### config.mk
export PLATFORM = asap7
export DESIGN_NAME = i2s_receive
export DESIGN_NICKNAME = d
export VERILOG_FILES = /design/src/rtl/i2s_pkg.sv /design/src/rtl/i2s_rx_fifo.sv /design/src/rtl/i2s_receive.sv
export SDC_FILE = /design/constraint.sdc
export NUM_CORES = 1
export LEC_CHECK = 0
export BUFFER_PORTS_ARGS = -buffer_cell BUFx4_ASAP7_75t_R
export CAP_MARGIN = 40
export CORE_MARGIN = 0.75
export CORE_UTILIZATION = 58
export CORNER = TC
export CTS_BUF_LIST = BUFx8_ASAP7_75t_R BUFx16f_ASAP7_75t_R
export DETAILED_ROUTE_END_ITERATION = 10
export PLACE_DENSITY = 0.77
export RECOVER_POWER = 100
export REMOVE_ABC_BUFFERS = 1
export SETUP_SLACK_MARGIN = 2.0
export SLEW_MARGIN = 25
export SYNTH_ARGS = -nofsm -noshare
export SYNTH_HDL_FRONTEND = slang
export SYNTH_SLANG_ARGS = --single-unit
### constraint.sdc
# times in ps, capacitances in fF
create_clock -name M_AXIS_ACLK -period 590 [get_ports M_AXIS_ACLK]
set_input_delay 59 -clock M_AXIS_ACLK [delete_from_list [all_inputs] [get_ports M_AXIS_ACLK]]
set_output_delay 59 -clock M_AXIS_ACLK [all_outputs]
set_load 5 [all_outputs]
### src/rtl/i2s_pkg.sv
// Shared I2S definitions used by both the transmit and receive sides.
package i2s_pkg;

  localparam logic CH_LEFT  = 1'b0;
  localparam logic CH_RIGHT = 1'b1;

  localparam int unsigned DEFAULT_DATA_WIDTH = 32;

  // Wide enough to hold the value DATA_WIDTH itself (saturated slot count).
  function automatic int unsigned bit_cnt_width(input int unsigned data_width);
    return $clog2(data_width) + 1;
  endfunction

endpackage

### src/rtl/i2s_rx_fifo.sv
// 4-entry FIFO with a 2-entry write port and 1-entry read port for stereo pairs.
module i2s_rx_fifo #(
  parameter int unsigned WIDTH = 33
) (
  input  logic             clk,
  input  logic             rst,
  input  logic             push,
  input  logic [WIDTH-1:0] wdata0,
  input  logic [WIDTH-1:0] wdata1,
  input  logic             pop,
  output logic [WIDTH-1:0] rdata,
  output logic             valid,
  output logic             free_ge2
);

  logic [WIDTH-1:0] mem_q [4];
  logic [1:0]       wr_ptr_q;
  logic [1:0]       rd_ptr_q;
  logic [2:0]       count_q;
  logic             do_push;
  logic             do_pop;

  always_comb begin
    valid    = (count_q != 3'd0);
    // Space check uses the occupancy before any same-cycle pop.
    free_ge2 = (count_q <= 3'd2);
    do_push  = push && free_ge2;
    do_pop   = pop && valid;
    rdata    = mem_q[rd_ptr_q];
  end

  always_ff @(posedge clk) begin
    if (rst) begin
      wr_ptr_q <= 2'd0;
      rd_ptr_q <= 2'd0;
      count_q  <= 3'd0;
    end else begin
      if (do_push) wr_ptr_q <= wr_ptr_q + 2'd2;
      if (do_pop)  rd_ptr_q <= rd_ptr_q + 2'd1;
      count_q <= count_q + {do_push, 1'b0} - {2'b00, do_pop};
    end
  end

  always_ff @(posedge clk) begin
    if (do_push) begin
      mem_q[wr_ptr_q]        <= wdata0;
      mem_q[wr_ptr_q + 2'd1] <= wdata1;
    end
  end

endmodule

### src/rtl/i2s_receive.sv
// Oversampling I2S receiver: deserialises stereo words and emits L/R pairs on AXI4-Stream.
module i2s_receive
  import i2s_pkg::*;
#(
  parameter int unsigned DATA_WIDTH  = DEFAULT_DATA_WIDTH,
  parameter int unsigned SYNC_STAGES = 2
) (
  input  logic                  M_AXIS_ACLK,
  input  logic                  M_AXIS_ARESET,
  input  logic                  sck,
  input  logic                  ws,
  input  logic                  sd,
  output logic [DATA_WIDTH-1:0] M_AXIS_TDATA,
  output logic                  M_AXIS_TVALID,
  input  logic                  M_AXIS_TREADY,
  output logic                  M_AXIS_TLAST,
  output logic                  overrun
);

  localparam int unsigned CW = bit_cnt_width(DATA_WIDTH);

  logic [SYNC_STAGES-1:0] sck_sync_q, ws_sync_q, sd_sync_q;
  logic                   sck_s, ws_s, sd_s;
  logic                   sck_prev_q, ws_prev_q, in_sync_q;
  logic [CW-1:0]          bit_cnt_q, cnt_inc, shamt;
  logic [DATA_WIDTH-1:0]  shreg_q, shreg_shift, word;
  logic [DATA_WIDTH-1:0]  left_hold_q, push_left_q, push_right_q;
  logic                   left_valid_q, push_q, overrun_q;
  logic                   sck_rise, ws_edge, room;
  logic [DATA_WIDTH:0]    fifo_rdata;
  logic                   fifo_valid, free_ge2;

  always_ff @(posedge M_AXIS_ACLK) begin
    sck_sync_q <= {sck_sync_q[SYNC_STAGES-2:0], sck};
    ws_sync_q  <= {ws_sync_q[SYNC_STAGES-2:0], ws};
    sd_sync_q  <= {sd_sync_q[SYNC_STAGES-2:0], sd};
  end

  always_comb begin
    sck_s       = sck_sync_q[SYNC_STAGES-1];
    ws_s        = ws_sync_q[SYNC_STAGES-1];
    sd_s        = sd_sync_q[SYNC_STAGES-1];
    sck_rise    = sck_s && !sck_prev_q;
    ws_edge     = (ws_s != ws_prev_q);
    room        = (bit_cnt_q < CW'(DATA_WIDTH));
    shreg_shift = room ? {shreg_q[DATA_WIDTH-2:0], sd_s} : shreg_q;
    cnt_inc     = room ? bit_cnt_q + CW'(1) : bit_cnt_q;
    // Short slots are left-justified with zero fill.
    shamt       = CW'(DATA_WIDTH) - cnt_inc;
    word        = shreg_shift << shamt;
  end

  always_ff @(posedge M_AXIS_ACLK) begin
    if (M_AXIS_ARESET) begin
      sck_prev_q   <= sck_s;
      ws_prev_q    <= ws_s;
      in_sync_q    <= 1'b0;
      bit_cnt_q    <= '0;
      shreg_q      <= '0;
      left_hold_q  <= '0;
      left_valid_q <= 1'b0;
      push_q       <= 1'b0;
      push_left_q  <= '0;
      push_right_q <= '0;
      overrun_q    <= 1'b0;
    end else begin
      sck_prev_q <= sck_s;
      push_q     <= 1'b0;
      overrun_q  <= push_q && !free_ge2;
      if (sck_rise) begin
        ws_prev_q <= ws_s;
        if (ws_edge) begin
          bit_cnt_q <= '0;
          shreg_q   <= '0;
          if (!in_sync_q) begin
            in_sync_q <= 1'b1;
          end else if (ws_prev_q == CH_LEFT) begin
            left_hold_q  <= word;
            left_valid_q <= 1'b1;
          end else if (left_valid_q) begin
            push_q       <= 1'b1;
            push_left_q  <= left_hold_q;
            push_right_q <= word;
            left_valid_q <= 1'b0;
          end
        end else begin
          bit_cnt_q <= cnt_inc;
          shreg_q   <= shreg_shift;
        end
      end
    end
  end

  i2s_rx_fifo #(
    .WIDTH (DATA_WIDTH + 1)
  ) u_fifo (
    .clk      (M_AXIS_ACLK),
    .rst      (M_AXIS_ARESET),
    .push     (push_q),
    .wdata0   ({1'b0, push_left_q}),
    .wdata1   ({1'b1, push_right_q}),
    .pop      (M_AXIS_TREADY),
    .rdata    (fifo_rdata),
    .valid    (fifo_valid),
    .free_ge2 (free_ge2)
  );

  always_comb begin
    M_AXIS_TVALID = fifo_valid;
    M_AXIS_TDATA  = fifo_valid ? fifo_rdata[DATA_WIDTH-1:0] : '0;
    M_AXIS_TLAST  = fifo_valid && fifo_rdata[DATA_WIDTH];
    overrun       = overrun_q;
  end

endmodule

==> summary.md, run 1 <==
| Metric | Value |
|---|---|
| Area after detailed placement | 217.4 sq um |
| Clk buf depth | 3 |
| Worst VDD drop | 1814 uV |
| Upper clock frequency limit | 1932 MHz |
| M3 Routed Length | 2.080 mm |
| Largest delay share family, worst path | flip-flops |
| Die boundary height | 20.97 um |
| Endpoint kind of the worst setup timing path | register |
| Footprint of the multi-input gates | 117.7 sq um |
| Worst-Margin Slew | 415.4 ps |
| Fin. max-slew vios | 70 |
| Initial Utilization | 0.5898 |
| Min-Delay Startpoint | sck |
| Largest net degree at the start of global routing | 79 |
| Unrepaired setup endpoints after global routing | false |
| Worst hold path class | primary input to register |
| Routed length per instance | 2.353 um |
| Maximum fanout along the worst path | 32 |
| Die area | 439.6 sq um |
| Sinks on the clock net | 282 |
| Antenna fix cells | 0 |
| Final setup viols | 0 |
| Synth cell types | 46 |
| Routed M2 length | 1.736 mm |
| R2R depth | 8 |
| Static power due to leakage | 239.6 nW |
| DP Cell Count | 1,754 |
| Vias per cell | 8.370 |
| Number of top-level pins | 41 |
| Number of fill cells in the layout | 1,911 |
| First-pass GRT wire length | 6.707 mm |
| Syn Area/Cell | 0.1283 sq um |
| Seq/Total Area, Yosys | 0.3741 |
| Number of buffers added for setup after CTS | 0 |
| Fraction of final layout cells with drive strength greater than 1 | 0.3049 |
| Power Density | 4658 mW/mm^2 |
| Peak per-stage delay on the critical path | 155 ps |
| DRT Wirelength | 4.284 mm |
| Leading cell types by count after synthesis | DFFHQNx1_ASAP7_75t_R, NAND2x1_ASAP7_75t_R, OA211x2_ASAP7_75t_R, INVx1_ASAP7_75t_R, BUFx2_ASAP7_75t_R |
| Final number of hold-violating endpoints | 0 |
| Post-Syn Instances | 1,713 |
| Dominant cell by count in the synthesized netlist | DFFHQNx1_ASAP7_75t_R |
| Clock-pin slew on the worst setup and hold paths | 15 ps |
| Arrival time worst endpoint | 581 ps |
| Std cell rows | 71 |
| Clock tree skew after final layout | 6.154 ps |
| Setup Total Neg Slack | 0 ps |
| Finished Core Util | 0.6079 |
| Placer's final routability congestion estimate | 0.6300 |
| Global Route Usage Sum | 0.1151 |
| Synthesis-stage register bit count | 282 |
| Area taken by flip-flops and latches | 82.27 sq um |
| Slowest cell on the critical path | DFFHQNx1_ASAP7_75t_R |
| Synth area leaders | DFFHQNx1_ASAP7_75t_R, OA211x2_ASAP7_75t_R, NAND2x1_ASAP7_75t_R |
| Overflow left after global routing | 0 |
| Via count of the first global-routing pass | 13,150 |
| Post-synthesis instance area | 219.8 sq um |
| Setup slack after placement | 139.0 ps |
| Cell taking the most area after synthesis | DFFHQNx1_ASAP7_75t_R |
| Post-detail-place hpwl | 2.827 mm |
| CTS tree | built |
| Overall die width | 20.97 um |
| Final critical-path required period | 517.6 ps |
| Total of buffers placed on input and output ports | 40 |
| Placeable core area | 372.7 sq um |
| Number of max-cap violations | 0 |
| Vias after detailed routing | 15,240 |
| Length of routed M4 wiring | 395 um |
| Number of buffers created by CTS | 34 |
| Worst setup path class | register to register |
| Critical path launch point type | register |
| Data required time at the worst endpoint | 654 ps |
| Status | finished, violations left |
| Fraction of post-synthesis cell area in the top cell type by area | 0.3741 |
| Clock root buffer master | BUFx8_ASAP7_75t_R |
| Worst reg2reg path endpoint | left_hold_q[16] |
| Number of DRC markers in iteration 0 | 402 |
| # H-tree levels | 2 |
| First-pass iteration count of the detailed router | 4 |
| Primary FF master, synth | DFFHQNx1_ASAP7_75t_R |
| Hold EP | sck_sync_q[0] |
| Post-route worst setup slack | 72.38 ps |
| Layout-stage area growth over the synthesis result | 3.064% |
| Slew Limit Headroom | -0.2981 |
| Ordered cell list for the critical path | INVx2 -> BUFx2 -> OR3x1 -> OR2x2 -> XNOR2x2 -> AND4x1 -> AO221x1 -> OA211x2 |
| Antenna violation net count after detailed routing | 0 |
| Slack of the worst reg-to-reg path | 72 ps |
| Clock latency on the worst-skew pair | 81 ps |
| Non-filler instance count after layout | 1,821 |
| DRC violation count after routing | 0 |
| Crit path buf inv count | 2 |
| Nets@finish | 1,663 |
| Failing checks | slew limit |
| Worst Hold Path Cells | 3 |
| Final period utilization | 0.8773 |
| Worst reg2reg path startpoint | bit_cnt_q[5] |
| Final Instance Area | 226.5 sq um |
| Yosys warning count | 1 |
| Fraction of registers with async set or reset after synthesis | 0 |
-- layer usage --
metal,vias up,global-route usage,share of wire
M7,-,0,0
M6,0,0,0
M5,0,0.01700,0.017
M4,87,0.02037,0.092
M3,895,0.2303,0.49
M2,8325,0.2926,0.41
M1,5934,-,-
-- placed cells by master, fill, tap and decap left out, drive strengths merged, types with 2 or more instances in the layout --
cell,count
AND2,49
AND3,105
AND4,16
AND5,3
AO21,85
AO211,2
AO22,13
AO221,23
AO31,6
AO32,20
AOI21,83
AOI211,11
AOI22,8
AOI221,5
BUF,115
DFFHQN,282
INV,166
NAND2,211
NAND3,4
NOR2,47
NOR3,4
OA21,135
OA211,169
OA22,3
OA31,5
OAI21,6
OAI22,33
OR2,12
OR3,21
OR4,25
OR5,5
XNOR2,3
-- report_power, final --
group | switching [W] | internal [W] | total [W]
logic | 0.0000232 | 0.0000154 | 0.0000387
clock network | 0.000195 | 0.000245 | 0.000440
registers | 0.00000374 | 0.000573 | 0.000577
total | 0.000221 | 0.000834 | 0.00106
-- per-stage QoR --
stage / hold WS [ps] / total power (W)
detailed placement: 42.92 / 0.0006316
floorplan: 42.40 / 0.0006249
global placement: 43.94 / 0.0006313
finish: 21.48 / 0.001055
CTS: 0.3618 / 0.001058
global route: 16.02 / 0.001078
-- logic make-up after synthesis --
logic type | count (synthesis) | synth area share
AO/OA/AOI/OAI | 610 | 0.3257
AND/OR/NAND/NOR | 502 | 0.2073
buffers and inverters | 315 | 0.08981
flip-flops | 282 | 0.3741
XOR/XNOR | 4 | 0.002985
-- state kept, by name, indices dropped and copies added (netlist names), 2 cells and up, named ones only --
signal	cells
bit_cnt_q	6
left_hold_q	32
push_left_q	32
push_right_q	32
sck_sync_q	2
sd_sync_q	2
shreg_q	32
u_fifo.count_q	3
u_fifo.mem_q	128
u_fifo.rd_ptr_q	2
ws_sync_q	2
-- worst register-to-register path, delay by kind of cell, from the launching register on --
family | cells | stage delay [ps]
flip-flops | 1 | 155
buffers and inverters | 2 | 130
AND/OR/NAND/NOR | 3 | 126
AO/OA/AOI/OAI | 2 | 56
XOR/XNOR | 1 | 34
-- what timing repair did --
action,in CTS,in global routing
resized for setup,0,0
endpoints found under the hold margin,3,3
hold buffers,3,3
-- how the worst max path moves through the flow --
stage	startpoint	to	slack, ps	depth (start not counted)
3_5_place_dp	bit_cnt_q[0]	push_right_q[26]	139	7
3_3_place_gp	bit_cnt_q[0]	push_right_q[26]	142	7
2_1_floorplan	u_fifo.count_q[2]	u_fifo.mem_q[0][0]	-129	3
5_1_grt	bit_cnt_q[5]	left_hold_q[16]	61	8
4_1_cts	register	M_AXIS_TDATA[26]	120	5
6_report	bit_cnt_q[5]	left_hold_q[16]	72	8
-- final cells by class --
type,count,area share
multi-input combinational,1116,0.5196
sequential,282,0.3632
timing repair buffer,73,0.03379
clock buffer,42,0.03244
inverter,150,0.02941
tap,142,0.01828
clock inverter,16,0.003347
Power figures use the tool's default switching activity.
==> run 2, diff against run 1 <==
--- a/config.mk
+++ b/config.mk
@@ -5,6 +5,7 @@
 export SDC_FILE = /design/constraint.sdc
 export NUM_CORES = 1
 export LEC_CHECK = 0
+export ABC_AREA = 1
 export BUFFER_PORTS_ARGS = -buffer_cell BUFx4_ASAP7_75t_R
 export CAP_MARGIN = 40
 export CORE_MARGIN = 0.75
==> run 2 against run 1 <==
The run still ends with slew limit unresolved. Final cell count is 3.1% higher. Critical path depth is 2 higher. Synthesized cell count is 0.88% higher. Synthesized area is 3.2% lower. Total power is 19% higher. Worst setup slack worse by 6.2 ps. Sequential share of layout area is 0.55 points higher. Wire length is 12% lower. Register-to-register slack worse by 6 ps. Die area is 3.0% lower. Combinational power grew to 4.9 times the previous value. Critical endpoint is now left_hold_q[19]. Largest cell class unchanged.
==> summary.md, run 2 <==
| Metric | Value |
|---|---|
| Fin. max-slew vios | 65 (-7.1%) |
| Vias after detailed routing | 14,020 (-8.0%) |
| Dominant cell by count in the synthesized netlist | AO21x1_ASAP7_75t_R |
| Clock latency on the worst-skew pair | 82 ps (about the same) |
| Primary FF master, synth | DFFHQNx1_ASAP7_75t_R |
| Synthesis-stage register bit count | 282 (unchanged) |
| Fraction of final layout cells with drive strength greater than 1 | 0.1105 (-0.1945) |
| Slack of the worst reg-to-reg path | 66 ps (-6 ps) |
| Slew Limit Headroom | -0.1271 (+0.1710) |
| Flip-flop count of the largest register, all copies and words added | 128 (unchanged) |
| Switch share | 0.2646 (+0.05475) |
| Clock tree skew after final layout | 6.167 ps (+0.01294 ps) |
| # H-tree levels | 2 (unchanged) |
| Fraction of registers with async set or reset after synthesis | 0 (unchanged) |
| Final period utilization | 0.8879 (+0.01056) |
| Placer's final routability congestion estimate | 0.5623 (-11%) |
| Flop pwr share | 0.466 (-0.080) |
| Power Density | 5648 mW/mm^2 (+21%) |
| Clock-pin slew on the worst setup and hold paths | 15 ps (about the same) |
| Nets@finish | 1,718 (+3.3%) |
| Clk buf depth | 3 (unchanged) |
| Overall die width | 20.65 um (-1.5%) |
| Worst-Margin Slew | 360.7 ps (-54.73 ps) |
| Antenna fix cells | 0 (unchanged) |
| Layout-stage area growth over the synthesis result | 4.837% |
| Maximum fanout along the worst path | 28 (-13%) |
| Die boundary height | 20.65 um (-1.5%) |
| Upper clock frequency limit | 1909 MHz (-1.2%) |
| Highest-count cells in the layout ignoring fill and taps | AO21x1_ASAP7_75t_R, DFFHQNx1_ASAP7_75t_R, NOR2x1_ASAP7_75t_R |
| Seq/Total Area, Yosys | 0.3864 (+0.01230) |
| Number of max-cap violations | 0 (unchanged) |
| Fraction of post-synthesis cell area in the top cell type by area | 0.3864 (+0.01230) |
| Syn Area/Cell | 0.1232 sq um (-4.0%) |
| Failing checks | slew limit |
| Number of top-level pins | 41 (unchanged) |
| Setup Total Neg Slack | 0 ps (unchanged) |
| Post-synthesis instance area | 212.8 sq um (-3.2%) |
| Most common library cell in the layout ignoring fill and taps | AO21x1_ASAP7_75t_R |
| Number of buffers created by CTS | 35 (+2.9%) |
| CTS tree | built |
| Unrepaired setup endpoints after global routing | false |
| First-pass iteration count of the detailed router | 4 (unchanged) |
| Final setup viols | 0 (unchanged) |
| Post-detail-place hpwl | 2.446 mm (-13%) |
| Vias per cell | 7.467 (-11%) |
| Via count of the first global-routing pass | 13,010 (-1.1%) |
| Number of fill cells in the layout | 1,913 (+0.10%) |
| Worst hold path class | primary input to register |
| Post-Syn Instances | 1,728 (+0.88%) |
| Worst VDD drop | 2221 uV (+22%) |
| Global Route Usage Sum | 0.1069 (-0.008214) |
| DRC violation count after routing | 0 (unchanged) |
| Internal power | 0.0009266 W (+11%) |
| Yosys warning count | 1 (unchanged) |
| Switching power summed over all nets | 0.0003334 W (+51%) |
| Initial Utilization | 0.5890 (-0.0008024) |
| Placeable core area | 361.3 sq um (-3.1%) |
| Worst setup path class | register to register |
| Endpoint kind of the worst setup timing path | register |
| Worst reg2reg path startpoint | bit_cnt_q[0] |
| Logic pwr share | 0.151 (+0.114) |
| Hold EP | u_fifo.count_q[0] |
| Worst Hold Path Cells | 4 (+1) |
| Synth area leaders | DFFHQNx1_ASAP7_75t_R, AO21x1_ASAP7_75t_R, AOI21x1_ASAP7_75t_R |
| Number of DRC markers in iteration 0 | 347 (-14%) |
| Clock root buffer master | BUFx8_ASAP7_75t_R |
| Worst reg2reg path endpoint | left_hold_q[19] |
| Overflow left after global routing | 0 (unchanged) |
| Die area | 426.6 sq um (-3.0%) |
| Cell taking the most area after synthesis | DFFHQNx1_ASAP7_75t_R |
| First-pass GRT wire length | 6.193 mm (-7.7%) |
| Data required time at the worst endpoint | 661 ps (+7 ps) |
| Register with the highest flop count | u_fifo.mem_q |
| Arrival time worst endpoint | 595 ps (+14 ps) |
| Sinks on the clock net | 282 (unchanged) |
| DRT Wirelength | 3.752 mm (-12%) |
| Min-Delay Startpoint | M_AXIS_TREADY |
| Antenna violation net count after detailed routing | 0 (unchanged) |
| Synth cell types | 30 (-35%) |
| Static power due to leakage | 207.1 nW (-14%) |
| Clock share of power | 0.383 (-0.034) |
| Number of buffers added for setup after CTS | 0 (unchanged) |
| R2R depth | 10 (+2) |
| Total of buffers placed on input and output ports | 40 (unchanged) |
| Routed length per instance | 1.998 um (-15%) |
| Critical path launch point type | register |
| Final critical-path required period | 523.8 ps (+6.229 ps) |
| Std cell rows | 70 (-1.4%) |
| Final number of hold-violating endpoints | 0 (unchanged) |
| Leading cell types by count after synthesis | AO21x1_ASAP7_75t_R, DFFHQNx1_ASAP7_75t_R, NOR2x1_ASAP7_75t_R, AOI21x1_ASAP7_75t_R, INVx1_ASAP7_75t_R |
| Largest net degree at the start of global routing | 70 (-11%) |
| Hold Slack | 17.73 ps (-3.751 ps) |
| Status | finished, violations left |
-- run 2: cell count changes after synthesis, sizes merged, moves of 102 or more --
cell   previous run  this run
AO21             85       370
AOI21            83       223
NAND2           211       109
NOR2             47       259
OA21            135         7
OA211           169         0
-- run 2: metrics by stage --
| step | area (sq um) | setup WS, ps | std cells | utilization | total power [W] |
|---|---|---|---|---|---|
| after floorplan | 202.5 | -187.7 | 1597 | - | 0.0007470 |
| after global placement | 213.9 | 103.5 | 1809 | 0.5921 | 0.0007946 |
| after detailed placement | 213.9 | 100.3 | 1809 | 0.5921 | 0.0007955 |
| after CTS | 223.5 | 91.28 | 1878 | 0.6186 | 0.001265 |
| after global routing | 223.1 | 48.91 | 1878 | 0.6175 | 0.001293 |
| final | 223.1 | 66.15 | 1878 | 0.6175 | 0.001260 |
-- run 2: kinds of logic after synthesis --
logic type / after synthesis / share of synthesized area
compound gates: 710 / 0.3389
buf+inv: 291 / 0.08153
xor+xnor: 11 / 0.008358
flops: 282 / 0.3864
simple gates: 434 / 0.1848
-- run 2: worst max-delay path by stage --
stage | startpoint | endpoint | slack, ps
5_1_grt | bit_cnt_q[0] | left_hold_q[19] | 49
4_1_cts | bit_cnt_q[5] | left_hold_q[29] | 91
2_1_floorplan | bit_cnt_q[5] | push_right_q[18] | -188
3_3_place_gp | bit_cnt_q[5] | push_right_q[28] | 104
3_5_place_dp | bit_cnt_q[5] | push_right_q[28] | 100
6_report | bit_cnt_q[0] | left_hold_q[19] | 66
-- run 2: final cells by class --
| cell class | count | area, sq um | share of cell area |
|---|---|---|---|
| Tap cell | 140 | 4.082 | 0.01830 |
| Clock inverter | 17 | 0.9623 | 0.004313 |
| Multi-Input combinational cell | 1155 | 113.2 | 0.5075 |
| Clock buffer | 46 | 8.194 | 0.03673 |
| Inverter | 160 | 7.071 | 0.03170 |
| Sequential cell | 282 | 82.25 | 0.3686 |
| Timing Repair Buffer | 78 | 7.319 | 0.03281 |
-- run 2: timing repair --
item,CTS,global route
hold buffers,6,0
resized for setup,0,0
endpoints found under the hold margin,3,0
-- run 2: per-layer routing --
layer / share of wire / wire, um / GRT usage / vias to the layer above
M3: 0.50 / 1883 / 0.2197 / 530
M2: 0.41 / 1542 / 0.2591 / 7703
M5: 0.018 / 66 / 0.01851 / 0
M4: 0.069 / 259 / 0.02133 / 79
M1: - / - / - / 5711
M6: 0 / 0 / 0 / 0
M7: 0 / 0 / 0 / -
-- run 2: critical path: stages (launching register included) --
cell and delay [ps]:
DFFHQNx1_ASAP7_75t_R 74, INVx1_ASAP7_75t_R 34, NAND3x1_ASAP7_75t_R 21, AOI21x1_ASAP7_75t_R 52, NAND2x2_ASAP7_75t_R 21, XOR2x2_ASAP7_75t_R 84, INVx2_ASAP7_75t_R 96, NAND2x1_ASAP7_75t_R 52
NOR2x1_ASAP7_75t_R 20, AOI21x1_ASAP7_75t_R 29, AOI21x1_ASAP7_75t_R 13
-- run 2: power groups by stage --
| stage | clock (W) | combinational (W) | sequential (W) |
|---|---|---|---|
| after detailed placement | 0 | 0.000191 | 0.000605 |
| after global placement | 0 | 0.000190 | 0.000604 |
| after floorplan | 0 | 0.000139 | 0.000608 |
| after CTS | 0.000486 | 0.000192 | 0.000587 |
| after global routing | 0.000507 | 0.000199 | 0.000587 |
| final | 0.000483 | 0.000191 | 0.000587 |
==> run 3, diff against run 2 <==
--- a/config.mk
+++ b/config.mk
@@ -8,6 +8,7 @@
 export ABC_AREA = 1
 export BUFFER_PORTS_ARGS = -buffer_cell BUFx4_ASAP7_75t_R
 export CAP_MARGIN = 40
+export CORE_ASPECT_RATIO = 0.75
 export CORE_MARGIN = 0.75
 export CORE_UTILIZATION = 58
 export CORNER = TC
==> run 3 against run 2 <==
The flow now finishes without violations. Cell area is 0.96% lower. Worst setup slack got worse by 4.7 ps. Final cell count shrank 2.9%. Critical endpoint is now push_right_q[26]. Highest routed layer unchanged.
==> summary.md, run 3 (same netlist as run 2, synthesis figures left out) <==
| Metric | Value |
|---|---|
| Status | complete, no violations |
| Layout-stage area growth over the synthesis result | 3.830% |
| Power Density | 5554 mW/mm^2 (-1.7%) |
| Flip-flop count of the largest register, all copies and words added | 128 (unchanged) |
| Number of buffers created by CTS | 16 (-54%) |
| Vias per cell | 7.750 (+3.8%) |
| Number of buffers added for setup after CTS | 0 (unchanged) |
| R2R depth | 10 (unchanged) |
| Vias after detailed routing | 14,130 (+0.76%) |
| First-pass iteration count of the detailed router | 4 (unchanged) |
| Highest-count cells in the layout ignoring fill and taps | AO21x1_ASAP7_75t_R, DFFHQNx1_ASAP7_75t_R, NOR2x1_ASAP7_75t_R |
| # H-tree levels | 1 (-1) |
| Fraction of final layout cells with drive strength greater than 1 | 0.09347 (-0.01700) |
| Number of max-cap violations | 0 (unchanged) |
| DRT Wirelength | 3.860 mm (+2.9%) |
| Hold Slack | 15.77 ps (-1.957 ps) |
| Most Used Layer, Global Route | M2 |
| Ordered cell list for the critical path | XOR2x2 -> NOR2x1 -> NOR2x2 -> BUFx3 -> NAND2x1 -> AOI21x1 -> OAI21x1 -> AOI21x1 -> NOR2x1 -> AOI21x1 |
| Most common library cell in the layout ignoring fill and taps | AO21x1_ASAP7_75t_R |
| Post-detail-place hpwl | 2.566 mm (+4.9%) |
| Critical path launch point type | register |
| Peak per-stage delay on the critical path | 127 ps (+31 ps) |
| Unrepaired setup endpoints after global routing | false |
| M3 capacity usage during global routing | 0.2129 (-0.006817) |
| Hold EP | u_fifo.count_q[0] |
| Worst reg2reg path endpoint | push_right_q[26] |
| Slack of the worst reg-to-reg path | 61 ps (-5 ps) |
| Nets@finish | 1,697 (-1.2%) |
| Final number of hold-violating endpoints | 0 (unchanged) |
| Routed M2 length | 1.630 mm (+5.7%) |
| Initial Utilization | 0.5850 (-0.003990) |
| Final period utilization | 0.8958 (+0.007952) |
| Die area | 427.2 sq um (+0.15%) |
| Area after detailed placement | 213.1 sq um (-0.38%) |
| Setup Total Neg Slack | 0 ps (unchanged) |
| Worst Hold Path Cells | 4 (unchanged) |
| Placeable core area | 363.8 sq um (+0.68%) |
| Die boundary height | 18.09 um (-12%) |
| Antenna fix cells | 0 (unchanged) |
| Final critical-path required period | 528.5 ps (+4.691 ps) |
| Worst-Margin Slew | 311.6 ps (-49.02 ps) |
| Arrival time worst endpoint | 595 ps (about the same) |
| First element of the critical path | bit_cnt_q[5] |
| Clock root buffer master | BUFx8_ASAP7_75t_R |
| Worst reg2reg path startpoint | bit_cnt_q[5] |
| Number of DRC markers in iteration 0 | 281 (-19%) |
| Antenna violation net count after detailed routing | 0 (unchanged) |
| Number of top-level pins | 41 (unchanged) |
| Total of buffers placed on input and output ports | 40 (unchanged) |
| Endpoint kind of the worst setup timing path | register |
| Via count of the first global-routing pass | 12,690 (-2.4%) |
| Clock latency on the worst-skew pair | 88 ps (+6 ps) |
| CTS tree | built |
| Std cell rows | 61 (-13%) |
| Maximum fanout along the worst path | 26 (-7.1%) |
| Slew Limit Headroom | 0.02612 (+0.1532) |
| Cell occurring most often along the worst timing path | AOI21x1_ASAP7_75t_R |
| Global Route Usage Sum | 0.1090 (+0.002118) |
| First-pass GRT wire length | 6.230 mm (+0.60%) |
| Register with the highest flop count | u_fifo.mem_q |
| DRC violation count after routing | 0 (unchanged) |
| Worst hold path class | primary input to register |
| M3 Routed Length | 1.807 mm (-4.0%) |
| Global-route track usage on M4 | 0.02259 (+0.001258) |
| Worst setup path class | register to register |
| Static power due to leakage | 207.1 nW (about the same) |
| Largest net degree at the start of global routing | 130 (+86%) |
| Number of fill cells in the layout | 1,895 (-0.94%) |
| Final setup viols | 0 (unchanged) |
| Data required time at the worst endpoint | 656 ps (-5 ps) |
| Fin. max-slew vios | 0 (-100%) |
| DP Cell Count | 1,787 (-1.2%) |
| Routed length per instance | 2.117 um (+6.0%) |
| Clk buf depth | 3 (unchanged) |
| Non-filler instance count after layout | 1,823 (-2.9%) |
| Placer's final routability congestion estimate | 0.6035 (+7.3%) |
| Length of routed M4 wiring | 359 um (+39%) |
| Power after layout | 0.001227 W (-2.6%) |
| Overall die width | 23.62 um (+14%) |
| GR Util M2 | 0.2840 (+0.02495) |
| Upper clock frequency limit | 1892 MHz (-0.89%) |
| Clock tree skew after final layout | 8.091 ps (+1.925 ps) |
| Sinks on the clock net | 282 (unchanged) |
| Overflow left after global routing | 0 (unchanged) |
| Final Instance Area | 221.0 sq um (-0.96%) |
| Clock-pin slew on the worst setup and hold paths | 17 ps (+2 ps) |
| Min-Delay Startpoint | M_AXIS_TREADY |
| Slowest cell on the critical path | DFFHQNx1_ASAP7_75t_R |
| Worst VDD drop | 5652 uV (+150%) |
## run 3: cell types whose count changed in the layout (fill, tap and decap cells not counted), moves of 2 or more
cell                 previous run  this run
INVx1_ASAP7_75t_R             163       158
INVx2_ASAP7_75t_R              10         2
INVx8_ASAP7_75t_R               0         2
BUFx8_ASAP7_75t_R              45         4
BUFx6f_ASAP7_75t_R              4         2
BUFx16f_ASAP7_75t_R             1        20
BUFx3_ASAP7_75t_R              14        12
## run 3: worst max path at each step
| stage | to | slack, ps | depth (start not counted) |
|---|---|---|---|
| finish | push_right_q[26] | 61 | 10 |
| global route | push_right_q[30] | 45 | 10 |
| CTS | push_right_q[26] | 95 | 10 |
| detailed placement | push_right_q[29] | 102 | 10 |
| global placement | push_right_q[29] | 106 | 10 |
| floorplan | push_right_q[18] | -188 | 9 |
## run 3: metrics by stage
step / setup slack [ps] / util
2_1_floorplan: -187.7 / -
4_1_cts: 95.32 / 0.6069
6_report: 61.46 / 0.6074
5_1_grt: 45.24 / 0.6074
3_3_place_gp: 105.6 / 0.5858
3_5_place_dp: 101.5 / 0.5858
## run 3: power by group
| group | switching, W | leakage (nW) | internal, W |
|---|---|---|---|
| clock network | 0.000203 | 11.2 | 0.000248 |
| logic | 0.000120 | 134 | 0.0000720 |
| registers | 0.00000815 | 61.6 | 0.000576 |
## run 3: timing repair
action	4_1_cts	5_1_grt
hold endpoints to repair	3	0
hold buffers	6	0
gates resized for setup	0	0
## run 3: layout make-up
type                       count  area [sq um]  share of cell area
clock buffer                  23         6.794             0.03075
sequential                   282         82.25              0.3722
timing repair buffer          76         7.640             0.03458
inverter                     160         7.100             0.03213
tap                          122         3.558             0.01610
multi-input combinational   1155         113.2              0.5122
clock inverter                 5        0.4520            0.002046
## run 3: routing by layer
metal,vias up,share of wire
M3,712,0.47
M5,0,0.016
M7,-,0
M2,7698,0.42
M1,5653,-
M4,66,0.093
M6,0,0
## run 3: worst max-delay path: cells and delay by family, from the launching register on
family | cells | cell delay, ps
flops | 1 | 127
compound gates | 4 | 67
xor+xnor | 1 | 81
buf+inv | 1 | 59
simple gates | 4 | 161
